**config.mk**
```make
export PLATFORM = asap7
export DESIGN_NAME = if_fetch_flat
export DESIGN_NICKNAME = d
export VERILOG_FILES = /design/src/rtl/if_fetch_pkg.sv /design/src/rtl/if_fetch_if.sv /design/src/rtl/if_fetch.sv /design/src/flat_wrapper.sv
export SDC_FILE = /design/constraint.sdc
export NUM_CORES = 1
export LEC_CHECK = 0
export BUFFER_PORTS_ARGS = -buffer_cell BUFx2_ASAP7_75t_R
export CELL_PAD_IN_SITES_DETAIL_PLACEMENT = 1
export CELL_PAD_IN_SITES_GLOBAL_PLACEMENT = 1
export CORE_MARGIN = 1
export CORE_UTILIZATION = 41
export CORNER = WC
export CTS_BUF_LIST = BUFx8_ASAP7_75t_R
export CTS_CLUSTER_SIZE = 16
export DETAILED_ROUTE_END_ITERATION = 10
export MAX_ROUTING_LAYER = M5
export PLACE_DENSITY = 0.87
export SYNTH_ARGS = -nofsm -noshare
export SYNTH_HDL_FRONTEND = slang
export SYNTH_SLANG_ARGS = --single-unit
export TNS_END_PERCENT = 30
```
**constraint.sdc**
```tcl
# times in ps, capacitances in fF
create_clock -name clk -period 417 [get_ports clk]
set_input_delay 62.55 -clock clk [delete_from_list [all_inputs] [get_ports clk]]
set_output_delay 62.55 -clock clk [all_outputs]
set_load 3 [all_outputs]
```
**src/rtl/if_fetch_pkg.sv**
```systemverilog
// Shared pipeline constants and the fetch FSM state type.
package if_fetch_pkg;

  localparam int unsigned DEF_WORD_W   = 32;
  localparam int unsigned IFID_PC_W    = DEF_WORD_W;
  localparam int unsigned IFID_INSN_W  = DEF_WORD_W;
  localparam int unsigned PC_INC       = 4;
  localparam logic [IFID_INSN_W-1:0] DEF_NOP_INSN = 32'h0000_0013;

  typedef enum logic [1:0] {
    ST_REQ  = 2'd0,
    ST_WAIT = 2'd1,
    ST_HOLD = 2'd2,
    ST_DROP = 2'd3
  } fetch_state_e;

endpackage

```
**src/rtl/if_fetch_if.sv**
```systemverilog
// Instruction-memory request/response bus between the fetch stage and imem.
interface if_fetch_if
  import if_fetch_pkg::*;
#(
  parameter int unsigned W = IFID_PC_W
);

  logic         imem_req_valid;
  logic         imem_req_ready;
  logic [W-1:0] imem_addr;
  logic         imem_rsp_valid;
  logic [W-1:0] imem_rsp_data;

  modport master (
    output imem_req_valid,
    output imem_addr,
    input  imem_req_ready,
    input  imem_rsp_valid,
    input  imem_rsp_data
  );

  modport slave (
    input  imem_req_valid,
    input  imem_addr,
    output imem_req_ready,
    output imem_rsp_valid,
    output imem_rsp_data
  );

endinterface

```
**src/rtl/if_fetch.sv**
```systemverilog
// Instruction fetch stage: one outstanding imem request, hazard hold buffer,
// redirect flush with late-response drop, registered IF/ID outputs.
module if_fetch
  import if_fetch_pkg::*;
#(
  parameter int unsigned              WORD_BITWIDTH = DEF_WORD_W,
  parameter logic [WORD_BITWIDTH-1:0] RESET_PC      = '0,
  parameter logic [WORD_BITWIDTH-1:0] NOP_INSN      = WORD_BITWIDTH'(DEF_NOP_INSN)
) (
  input  logic                     clk,
  input  logic                     rst,
  if_fetch_if.master               imem,
  input  logic                     hz_write,
  input  logic                     redirect,
  input  logic [WORD_BITWIDTH-1:0] redirect_pc,
  output logic [WORD_BITWIDTH-1:0] pc,
  output logic [WORD_BITWIDTH-1:0] instruction,
  output logic                     fetch_valid
);

  localparam logic [WORD_BITWIDTH-1:0] ALIGN_MASK = ~WORD_BITWIDTH'(3);

  fetch_state_e             state_q, state_d;
  logic [WORD_BITWIDTH-1:0] fetch_pc_q, fetch_pc_d;
  logic [WORD_BITWIDTH-1:0] pc_q, pc_d;
  logic [WORD_BITWIDTH-1:0] insn_q, insn_d;
  logic                     valid_q, valid_d;
  logic [WORD_BITWIDTH-1:0] hold_q, hold_d;
  logic                     req_valid_q;
  logic                     accepted;

  assign accepted = imem.imem_req_valid && imem.imem_req_ready;

  // Next-state and IF/ID output logic; redirect overrides everything.
  always_comb begin
    state_d    = state_q;
    fetch_pc_d = fetch_pc_q;
    pc_d       = pc_q;
    insn_d     = insn_q;
    valid_d    = valid_q;
    hold_d     = hold_q;

    if (redirect) begin
      fetch_pc_d = redirect_pc & ALIGN_MASK;
      insn_d     = NOP_INSN;
      valid_d    = 1'b0;
      case (state_q)
        ST_REQ:  state_d = accepted ? ST_DROP : ST_REQ;
        ST_WAIT: state_d = imem.imem_rsp_valid ? ST_REQ : ST_DROP;
        ST_HOLD: state_d = ST_REQ;
        ST_DROP: state_d = imem.imem_rsp_valid ? ST_REQ : ST_DROP;
        default: state_d = ST_REQ;
      endcase
    end else begin
      // Bubble unless a delivery below overrides it; hz_write freezes outputs.
      if (!hz_write) begin
        insn_d  = NOP_INSN;
        valid_d = 1'b0;
      end
      case (state_q)
        ST_REQ: begin
          if (accepted) state_d = ST_WAIT;
        end
        ST_WAIT: begin
          if (imem.imem_rsp_valid) begin
            if (hz_write) begin
              hold_d  = imem.imem_rsp_data;
              state_d = ST_HOLD;
            end else begin
              pc_d       = fetch_pc_q;
              insn_d     = imem.imem_rsp_data;
              valid_d    = 1'b1;
              fetch_pc_d = fetch_pc_q + WORD_BITWIDTH'(PC_INC);
              state_d    = ST_REQ;
            end
          end
        end
        ST_HOLD: begin
          if (!hz_write) begin
            pc_d       = fetch_pc_q;
            insn_d     = hold_q;
            valid_d    = 1'b1;
            fetch_pc_d = fetch_pc_q + WORD_BITWIDTH'(PC_INC);
            state_d    = ST_REQ;
          end
        end
        ST_DROP: begin
          if (imem.imem_rsp_valid) state_d = ST_REQ;
        end
        default: state_d = ST_REQ;
      endcase
    end
  end

  always_ff @(posedge clk or negedge rst) begin
    if (!rst) begin
      state_q     <= ST_REQ;
      fetch_pc_q  <= RESET_PC;
      pc_q        <= '0;
      insn_q      <= NOP_INSN;
      valid_q     <= 1'b0;
      hold_q      <= '0;
      req_valid_q <= 1'b1;
    end else begin
      state_q     <= state_d;
      fetch_pc_q  <= fetch_pc_d;
      pc_q        <= pc_d;
      insn_q      <= insn_d;
      valid_q     <= valid_d;
      hold_q      <= hold_d;
      req_valid_q <= (state_d == ST_REQ);
    end
  end

  assign imem.imem_req_valid = req_valid_q;
  assign imem.imem_addr      = fetch_pc_q;
  assign pc                  = pc_q;
  assign instruction         = insn_q;
  assign fetch_valid         = valid_q;

endmodule

```
**src/flat_wrapper.sv**
```systemverilog
// flat-port wrapper written by rule: the top's interface ports become plain ports
module if_fetch_flat import if_fetch_pkg::*;
#(
  parameter int unsigned              WORD_BITWIDTH = DEF_WORD_W,
  parameter logic [WORD_BITWIDTH-1:0] RESET_PC      = '0,
  parameter logic [WORD_BITWIDTH-1:0] NOP_INSN      = WORD_BITWIDTH'(DEF_NOP_INSN)
)
  (clk, rst, hz_write, redirect, redirect_pc, pc, instruction, fetch_valid, imem_imem_req_valid, imem_imem_addr, imem_imem_req_ready, imem_imem_rsp_valid, imem_imem_rsp_data);
  if_fetch_if #(.W(32)) imem_i ();
  input  logic clk;
  input  logic rst;
  input  logic hz_write;
  input  logic redirect;
  input  logic [WORD_BITWIDTH-1:0] redirect_pc;
  output logic [WORD_BITWIDTH-1:0] pc;
  output logic [WORD_BITWIDTH-1:0] instruction;
  output logic fetch_valid;
  output wire logic [$bits(imem_i.imem_req_valid)-1:0] imem_imem_req_valid;
  output wire logic [$bits(imem_i.imem_addr)-1:0] imem_imem_addr;
  input wire logic [$bits(imem_i.imem_req_ready)-1:0] imem_imem_req_ready;
  input wire logic [$bits(imem_i.imem_rsp_valid)-1:0] imem_imem_rsp_valid;
  input wire logic [$bits(imem_i.imem_rsp_data)-1:0] imem_imem_rsp_data;
  assign imem_imem_req_valid = imem_i.imem_req_valid;
  assign imem_imem_addr = imem_i.imem_addr;
  assign imem_i.imem_req_ready = imem_imem_req_ready;
  assign imem_i.imem_rsp_valid = imem_imem_rsp_valid;
  assign imem_i.imem_rsp_data = imem_imem_rsp_data;
  if_fetch #(.WORD_BITWIDTH(WORD_BITWIDTH), .RESET_PC(RESET_PC), .NOP_INSN(NOP_INSN)) u_core (.clk(clk), .rst(rst), .imem(imem_i), .hz_write(hz_write), .redirect(redirect), .redirect_pc(redirect_pc), .pc(pc), .instruction(instruction), .fetch_valid(fetch_valid));
endmodule
```
After elaboration in Yosys (flattened, before gate mapping)
Cells that the tools add are included.
{"block": "classes", "add_sub_neg": 1, "muxes": 28, "n_bitwise": 1, "eq_ne": 5, "n_reduce_logical": 9}
{"op": "32-bit 2-to-1 mux", "count": 10}
{"op": "32-bit case mux with 2 select lines", "count": 3}
{"op": "32-bit by 3-bit adder with 32-bit output (second input constant)", "count": 1}
{"op": "2-bit 2-to-1 mux", "count": 8}
{"op": "2-bit case mux with 4 select lines", "count": 1}
{"op": "2-bit case mux with 3 select lines", "count": 1}
{"op": "2-bit == test (second input constant)", "count": 2}
{"op": "2-bit logical NOT", "count": 2}
{"op": "1-bit 2-to-1 mux", "count": 4}
{"op": "4-bit AND reduction", "count": 1}
{"op": "3-bit != test (second input constant)", "count": 1}
{"op": "3-bit AND reduction", "count": 1}
{"op": "3-bit nonzero test", "count": 1}
{"op": "2-bit by 1-bit == test with 1-bit output (second input constant)", "count": 1}
{"op": "2-bit != test (second input constant)", "count": 1}
{"op": "1-bit case mux with 2 select lines", "count": 1}
{"op": "2-bit AND reduction", "count": 1}
{"op": "2-bit nonzero test", "count": 1}
{"op": "2-bit OR reduction", "count": 1}
{"op": "1-bit logical AND", "count": 1}
{"op": "1-bit NOT", "count": 1}
{"block": "word_totals", "regBits": 132}

Longest topological paths before layout
Gate-level depths: netlist of the first run.
{"block": "depth", "word_depth": 5, "mapped_depth": 8, "ltp_nobuf": 5}

Worst setup path before layout of the first run
OpenSTA, ideal clock, no wires.
{"block": "synth_timing", "kind": "reg2reg", "startpoint": "reg u_core.fetch_pc_q[9] (netlist: u_core.imem.imem_addr[9])", "endpoint": "reg u_core.fetch_pc_q[28] (netlist: u_core.imem.imem_addr[28])", "arrival_ps": 429.8, "path_slack_ps": -45.8, "stages_incl_launch_ff": 9, "n_path_buf": 3, "path_cell_list": "DFFASRHQNx1 BUFx4f OR4x1 OR4x1 OR2x2 BUFx6f NAND2x1 OA211x2 BUFx3"}
{"block": "synth_via", "elab_chain_len": 5}
{"element": "start, declared", "line": "if_fetch.sv:24", "rtl": "logic [WORD_BITWIDTH-1:0] fetch_pc_q, fetch_pc_d;"}
{"element": "start signal, assigned", "line": "if_fetch.sv:106", "rtl": "fetch_pc_q <= fetch_pc_d;"}
{"element": "32-bit by 3-bit adder with 32-bit output *", "line": "if_fetch.sv:73, if_fetch.sv:83"}
{"element": "32-bit 2-to-1 mux *", "line": "if_fetch.sv:66, if_fetch.sv:79"}
{"element": "32-bit 2-to-1 mux", "line": "if_fetch.sv:65", "rtl": "if (imem.imem_rsp_valid) begin"}
{"element": "32-bit case mux with 2 select lines *", "line": "if_fetch.sv:60", "rtl": "case (state_q)"}
{"element": "32-bit 2-to-1 mux *", "line": "if_fetch.sv:43", "rtl": "if (redirect) begin"}
Every way passes the cells marked *; elsewhere a longest branch is shown, timed or not. The select of a mux whose other input is x is not followed.
A chain may end at the register's enable or synchronous reset.

Worst setup path after layout of the first run
{"block": "layout_timing", "startpoint": "reg u_core.state_q[1]", "endpoint": "reg u_core.pc_q[31] (netlist: u_core.pc[31])"}
{"block": "layout_via", "elab_chain_len": 3, "elab_cells_between_ends": 6, "cone_classes": "eq/ne: 3; mux: 1; reduce/logical: 2"}
{"element": "start, declared", "line": "if_fetch.sv:23", "rtl": "fetch_state_e state_q, state_d;"}
{"element": "start signal, assigned", "line": "if_fetch.sv:105", "rtl": "state_q <= state_d;"}
{"element": "2-bit by 1-bit == test with 1-bit output / 2-bit == test (equally long branches)", "line": "if_fetch.sv:60"}
{"element": "2-bit != test (no source line) / 2-bit nonzero test (equally long branches)"}
{"element": "3-bit AND reduction (no source line)"}
{"element": "end signal, assigned", "line": "if_fetch.sv:107", "rtl": "pc_q <= pc_d;"}
{"element": "end, declared", "line": "if_fetch.sv:25", "rtl": "logic [WORD_BITWIDTH-1:0] pc_q, pc_d;"}
Several ways; a longest one is shown, not always the timed one.

==> summary.md, run 1 <==
| Metric | Value |
|---|---|
| DR WL/cell | `2.121 µm` |
| Via count | `7,563` |
| Final WL | `about 2400 µm` |
| Setup WS post-layout | `-11.45 ps` |
| Relative slew slack | `0.3690` |
| Final hold viol count | `1` |
| Die H | `roughly 18 µm` |
| Non-Filler Instances | `1,153` |
| WHS | `-0.08522 ps` |
| Register area share after synthesis | `0.4904` |
| Worst-skew pair later-pin latency | `89 ps` |
| Max incr delay on CP | `105 ps` |
| Root buf cell | `BUFx8` |
| Layout cell share with drive strength beyond 1 | `0.4013` |
| Placed cell count | `1,101` |
| Pleak | `1224 nW` |
| Layout area overhead | `29.09%` |
| Post-DP HPWL | `between 1500 and 2000 µm` |
| Final Util | `0.5355` |
| Post-synth top area cell | `DFFASRHQNx1` |
| Post-Place Cell Area | `121.0 µm²` |
| Type of origin of the critical path | `flip-flop` |
| Most frequent cells in the layout | `BUFx2, INVx1, DFFASRHQNx1, TIEHIx1, NOR2x1` |
| Adder-Cell Fraction of Synth Area | `0` |
| Maximum fanout along the worst path | `10` |
| Crit path max-delay cell type | `DFFASRHQNx1` |
| Crit path top cell by count | `NAND2x1` |
| Failing checks | `negative hold slack, negative setup slack` |
| Worst-margin pin slew | `201.9 ps` |
| TritonCTS clock tree | `done` |
| Fmax | `2334 MHz` |
| Post-synthesis compound-gate area fraction | `0.2098` |
| IO Port Bufs | `161` |
| H-tree levels | `4` |
| XOR/XNOR share of the synthesized area | `0.01621` |
| Yosys warns | `1` |
| Num rows | `57` |
| Overall routing resource usage | `0.1269` |
| Reg2reg end | `u_core.pc[31]` |
| Largest net degree at the start of global routing | `59` |
| Initial Util | `0.4148` |
| Largest family of logic cells by synthesized area | `compound AO/OA/AOI/OAI gates` |
| Clk_skew | `about 6 ps` |
| Max Cap Viol | `0` |
| Async set or reset register ratio after synthesis | `1.000` |
| Post-synth design cell area | `98.94 µm²` |
| Largest cells by area after synthesis | `DFFASRHQNx1, NOR2x1, INVx1, OA222x2, AO21x1` |
| Antenna Nets Post-Route | `0` |
| Post-layout nets | `1,096` |
| CP Launch Point | `u_core.state_q[1]` |
| Worst Path Required | `475 ps` |
| Period utilization | `1.027` |
| Post-layout min period | `428.5 ps` |
| Design Area, Final | `between 100 and 150 µm²` |
| Io pins | `168` |
| Syn avg cell area | `0.1438 µm²` |
| Outcome | `complete, but fails checks` |
| ANT cells | `0` |
| Synth cell types | `34` |
| Worst r2r src | `u_core.state_q[1]` |
| CTS buffer count | `17` |
| Die ar. | `307.4 µm²` |
| DRC viols | `0` |
| Setup Crit Path Kind | `reg2reg` |
| First-pass GRT wire length | `roughly 3800 µm` |
| Reg clk slew, reported paths | `25 ps` |
| Yosys top cell area share | `0.4904` |
| Setup Viol. Count Final | `43` |
| GRT overflow | `0` |
| Critical-path cell list | `NAND2x1 -> OR3x1 -> BUFx6f -> AO21x2 -> BUFx3 -> NAND2x1 -> OA21x2` |
| Crit path buf inv count | `2` |
| Placer Congestion | `0.6010` |
| Die Width | `approximately 18 µm` |
| Critical path's top delay family | `flip-flops` |
| Commonest non-fill, non-tap cell in the layout | `BUFx2` |
| Yosys reg bits | `128` |
| Crit. End Element | `flip-flop` |
| Main flop type after synthesis | `DFFASRHQNx1` |
| HP Class | `in2async` |
| Routed vias/inst | `6.559` |
| Simple logic cell fraction of the synthesized area | `0.1813` |
| Core footprint | `238.5 µm²` |
| RSZ-0062 raised after global routing | `true` |
| Clock sinks | `128` |
| Initial DRC count | `128` |
| Max-slew violations | `0` |
| CP arrival | `487 ps` |
| Post-Place Setup Slack | `-9.734 ps` |
| Power Density | `a little over 9000 nW/µm²` |
| Worst R2R Path Depth | `7` |
| Flop2flop setup slack | `-11 ps` |
| Drt first pass iters | `3` |
| Fillcell total | `1,681` |
| Vias in the first global route | `7,591` |
| Synthesized instance count | `between 600 and 700` |
| Max VDD drop | `2.997 mV` |
| Deepest clock path buffer count | `2` |
## report_power, final
group / total [mW] / internal [mW] / leakage (nW) / switching [mW]
clock network: 0.257 / 0.137 / 82.3 / 0.120
registers: 0.455 / 0.388 / 304 / 0.0666
logic: 0.459 / 0.236 / 838 / 0.222
total: 1.17 / 0.761 / 1220 / 0.408
## metrics by stage
step	TNS, ps	power [mW]
detailed placement	-108.5	0.9108
floorplan	-649.8	0.7910
global placement	-36.45	0.9008
finish	-239.5	1.171
global route	-680.8	1.213
CTS	-178.1	1.176
## kinds of logic after synthesis
family	count (synthesis)
and+or+nand+nor	197
buffers and inverters	186
AOI/OAI and AO/OA	165
DFF	128
xor gates and xnor gates	10
other	2
## flip-flops by register name (all words and copies together) (netlist names)
register / cells
u_core.state_q: 2
u_core.instruction: 32
u_core.imem.imem_addr: 30
u_core.fetch_valid: 1
u_core.pc: 30
u_core.hold_q: 32
u_core.imem.imem_req_valid: 1
## worst max path at each step
stage | end | slack (ps) | cells past startpoint
2_1_floorplan | u_core.imem.imem_addr[28] | -46 | 8
3_3_place_gp | u_core.imem.imem_addr[18] | -8 | 5
3_5_place_dp | u_core.imem.imem_addr[25] | -10 | 5
4_1_cts | u_core.pc[18] | -9 | 7
5_1_grt | u_core.pc[19] | -20 | 7
6_report | u_core.pc[31] | -11 | 7
## cells in the mapped netlist, types with 2 or more instances
cell type,count
AO21x1,57
XNOR2x2,9
OR3x1,16
BUFx6f,3
OR2x2,6
OA222x2,29
OR5x1,7
OA21x2,38
AND2x2,28
OA211x2,8
NOR2x1,73
BUFx2,46
AOI211x1,6
NAND2x1,35
DFFASRHQNx1,128
AND3x1,3
INVx1,132
OR4x1,26
OAI21x1,8
BUFx3,4
AOI221x1,2
AO31x2,12
## per-layer routing
metal | GRT usage | vias to the layer above | wire, µm | part of all wire
M1 | - | 2814 | - | -
M5 | 0.02629 | 0 | 90 | 0.037
M2 | 0.2124 | 4184 | 870 | 0.36
M4 | 0.03426 | 91 | 252 | 0.10
M3 | 0.2031 | 474 | 1232 | 0.50
M7 | - | - | 0 | 0
M6 | - | 0 | 0 | 0
## cell type report
cell class | count | area [µm²] | share of cell area
clock buffer | 20 | 3.499 | 0.02740
clock inverter | 12 | 1.021 | 0.007991
sequential | 128 | 48.52 | 0.3799
inverter | 132 | 5.817 | 0.04555
tap | 114 | 3.324 | 0.02603
multi-input combinational | 373 | 40.63 | 0.3182
timing repair buffer | 242 | 19.13 | 0.1498
tie | 132 | 5.774 | 0.04521
## timing repair
item	4_1_cts	5_1_grt
hold buffers	0	6
resized for setup	12	11
setup endpoints to repair	47	79
gates cloned	6	0
hold endpoints to repair	0	6
setup buffers	5	3
pin swaps	18	11
Power figures use the tool's default switching activity.
==> run 2: changes to the inputs <==
- CORE_UTILIZATION: 41 -> 49
- PLACE_DENSITY: 0.87 -> 0.95
- clock period: 417 -> 520 ps (I/O delays scaled with it)
==> summary.md, run 2 (same netlist as run 1, synthesis figures left out) <==
| Metric | Value |
|---|---|
| Die Width | `16.21 µm (-7.6%)` |
| Post-DP HPWL | `1749 µm (-0.59%)` |
| Fin Setup TNS | `0 ps (+239.5 ps)` |
| Design Area, Final | `122.2 µm² (-4.4%)` |
| ANT cells | `0 (unchanged)` |
| Period utilization | `0.9310 (-0.09645)` |
| Crit path max-delay cell type | `DFFASRHQNx1` |
| Routed vias/inst | `6.832 (+4.2%)` |
| Max Cap Viol | `0 (unchanged)` |
| Setup Crit Path Kind | `reg2reg` |
| First-pass GRT wire length | `3774 µm (-1.4%)` |
| Reg2reg end | `u_core.imem.imem_addr[18]` |
| Vias in the first global route | `7,444 (-1.9%)` |
| Post-layout min period | `484.1 ps (+55.68 ps)` |
| Largest net degree at the start of global routing | `60 (+1.7%)` |
| Via count | `7,420 (-1.9%)` |
| Outcome | `finished, final reports clean` |
| H-tree levels | `4 (unchanged)` |
| Core footprint | `198.6 µm² (-17%)` |
| Most frequent cells in the layout | `BUFx2, INVx1, DFFASRHQNx1, TIEHIx1, NOR2x1` |
| CP Launch Point | `u_core.state_q[0]` |
| Post-Place Cell Area | `117.6 µm² (-2.8%)` |
| DR WL/cell | `2.207 µm (+4.0%)` |
| Deepest clock path buffer count | `2 (unchanged)` |
| Pleak | `1117 nW (-8.7%)` |
| Maximum fanout along the worst path | `13 (+3)` |
| Post-CTS sizing | `0 (-12)` |
| GRT overflow | `0 (unchanged)` |
| Final Util | `0.6149 (+0.07946)` |
| RSZ-0062 raised after global routing | `false` |
| Crit path buf inv count | `2 (unchanged)` |
| Post-layout nets | `1,039 (-5.2%)` |
| Root buf cell | `BUFx8` |
| Clk_skew | `5.667 ps (-0.3619 ps)` |
| Max incr delay on CP | `118 ps (+13 ps)` |
| CTS buffer count | `17 (unchanged)` |
| Worst-skew pair later-pin latency | `89 ps (about the same)` |
| Antenna Nets Post-Route | `0 (unchanged)` |
| Num rows | `52 (-8.8%)` |
| Initial Util | `0.4981 (+0.08327)` |
| CP endpoint | `u_core.imem.imem_addr[18]` |
| Drt first pass iters | `4 (+1)` |
| Relative slew slack | `0.3143 (-0.05470)` |
| Setup WS post-layout | `35.87 ps (+47.32 ps)` |
| Worst-margin pin slew | `219.4 ps (+17.50 ps)` |
| Worst r2r src | `u_core.state_q[0]` |
| Critical-path cell list | `INVx1 -> OR3x1 -> BUFx3 -> AOI211x1 -> OR3x1 -> OA211x2` |
| Max-slew violations | `0 (unchanged)` |
| Fillcell total | `1,478 (-12%)` |
| Crit. End Element | `flip-flop` |
| Reg clk slew, reported paths | `24 ps (about the same)` |
| Commonest non-fill, non-tap cell in the layout | `BUFx2` |
| Worst R2R Path Depth | `6 (-1)` |
| Power Density | `7560 nW/µm² (-18%)` |
| Die H | `16.21 µm (-7.6%)` |
| WP depth | `6 (-1)` |
| TritonCTS clock tree | `done` |
| CP arrival | `562 ps (+76 ps)` |
| Initial DRC count | `177 (+38%)` |
| Die ar. | `262.7 µm² (-15%)` |
| Flop2flop setup slack | `36 ps (+47 ps)` |
| Final hold viol count | `0 (-1)` |
| Cts hold-fix bufs | `0 (unchanged)` |
| Crit path top cell by count | `OR3x1` |
| Critical path's top delay family | `simple AND/OR/NAND/NOR gates` |
| IO Port Bufs | `161 (unchanged)` |
| Max VDD drop | `2.120 mV (-29%)` |
| DRC viols | `0 (unchanged)` |
| Clock sinks | `128 (unchanged)` |
| Final WL | `2397 µm (-2.0%)` |
| Fmax | `2066 MHz (-12%)` |
| Worst Path Required | `598 ps (+123 ps)` |
| Layout area overhead | `23.46%` |
| Placer Congestion | `0.5982 (-0.47%)` |
| Setup Viol. Count Final | `0 (-100%)` |
| Setup repair bufs after CTS | `0 (-5)` |
| Io pins | `168 (unchanged)` |
| Post-Place Setup Slack | `46.34 ps (+56.08 ps)` |
| Overall routing resource usage | `0.1456 (+0.01875)` |
| Layout cell share with drive strength beyond 1 | `0.3625 (-0.03882)` |
| Type of origin of the critical path | `flip-flop` |
| HP Class | `in2async` |
[run 2: how the worst min path moves through the flow]
stage,to,slack (ps),cells after the start
floorplan,u_core.imem.imem_req_valid,35,0
global placement,u_core.pc[3],102,2
detailed placement,u_core.pc[2],103,2
CTS,u_core.hold_q[22],18,2
global route,u_core.hold_q[22],15,2
finish,u_core.hold_q[4],14,1
[run 2: report_power, final]
part           total (mW)  internal [mW]  switching [mW]
Clock               0.205          0.110          0.0946
Combinational       0.350          0.176           0.174
Sequential          0.368          0.311          0.0568
[run 2: area by class of cell]
type | count | area [µm²] | area share
tie cells | 132 | 5.774 | 0.04727
well taps | 104 | 3.033 | 0.02483
flip-flops and latches | 128 | 48.52 | 0.3972
clock inverters | 12 | 1.021 | 0.008355
inverters | 132 | 5.803 | 0.04751
repair buffers | 186 | 14.19 | 0.1161
clock buffers | 20 | 3.499 | 0.02865
multi-input cells | 372 | 40.31 | 0.3300
[run 2: per-stage QoR]
stage	power [mW]	hold WS [ps]	instances
2_1_floorplan	0.6319	35.16	818
3_3_place_gp	0.7109	102.5	1054
3_5_place_dp	0.7210	103.0	1054
4_1_cts	0.9258	17.62	1086
5_1_grt	0.9548	15.28	1086
6_report	0.9234	14.39	1086
[run 2: layer usage]
| metal | vias up | GRT usage | wire length (µm) |
|---|---|---|---|
| M1 | 2698 | - | - |
| M2 | 4127 | 0.2417 | 824 |
| M3 | 488 | 0.2314 | 1206 |
| M4 | 107 | 0.03197 | 240 |
| M5 | 0 | 0.04266 | 126 |
| M6 | 0 | - | 0 |
| M7 | - | - | 0 |
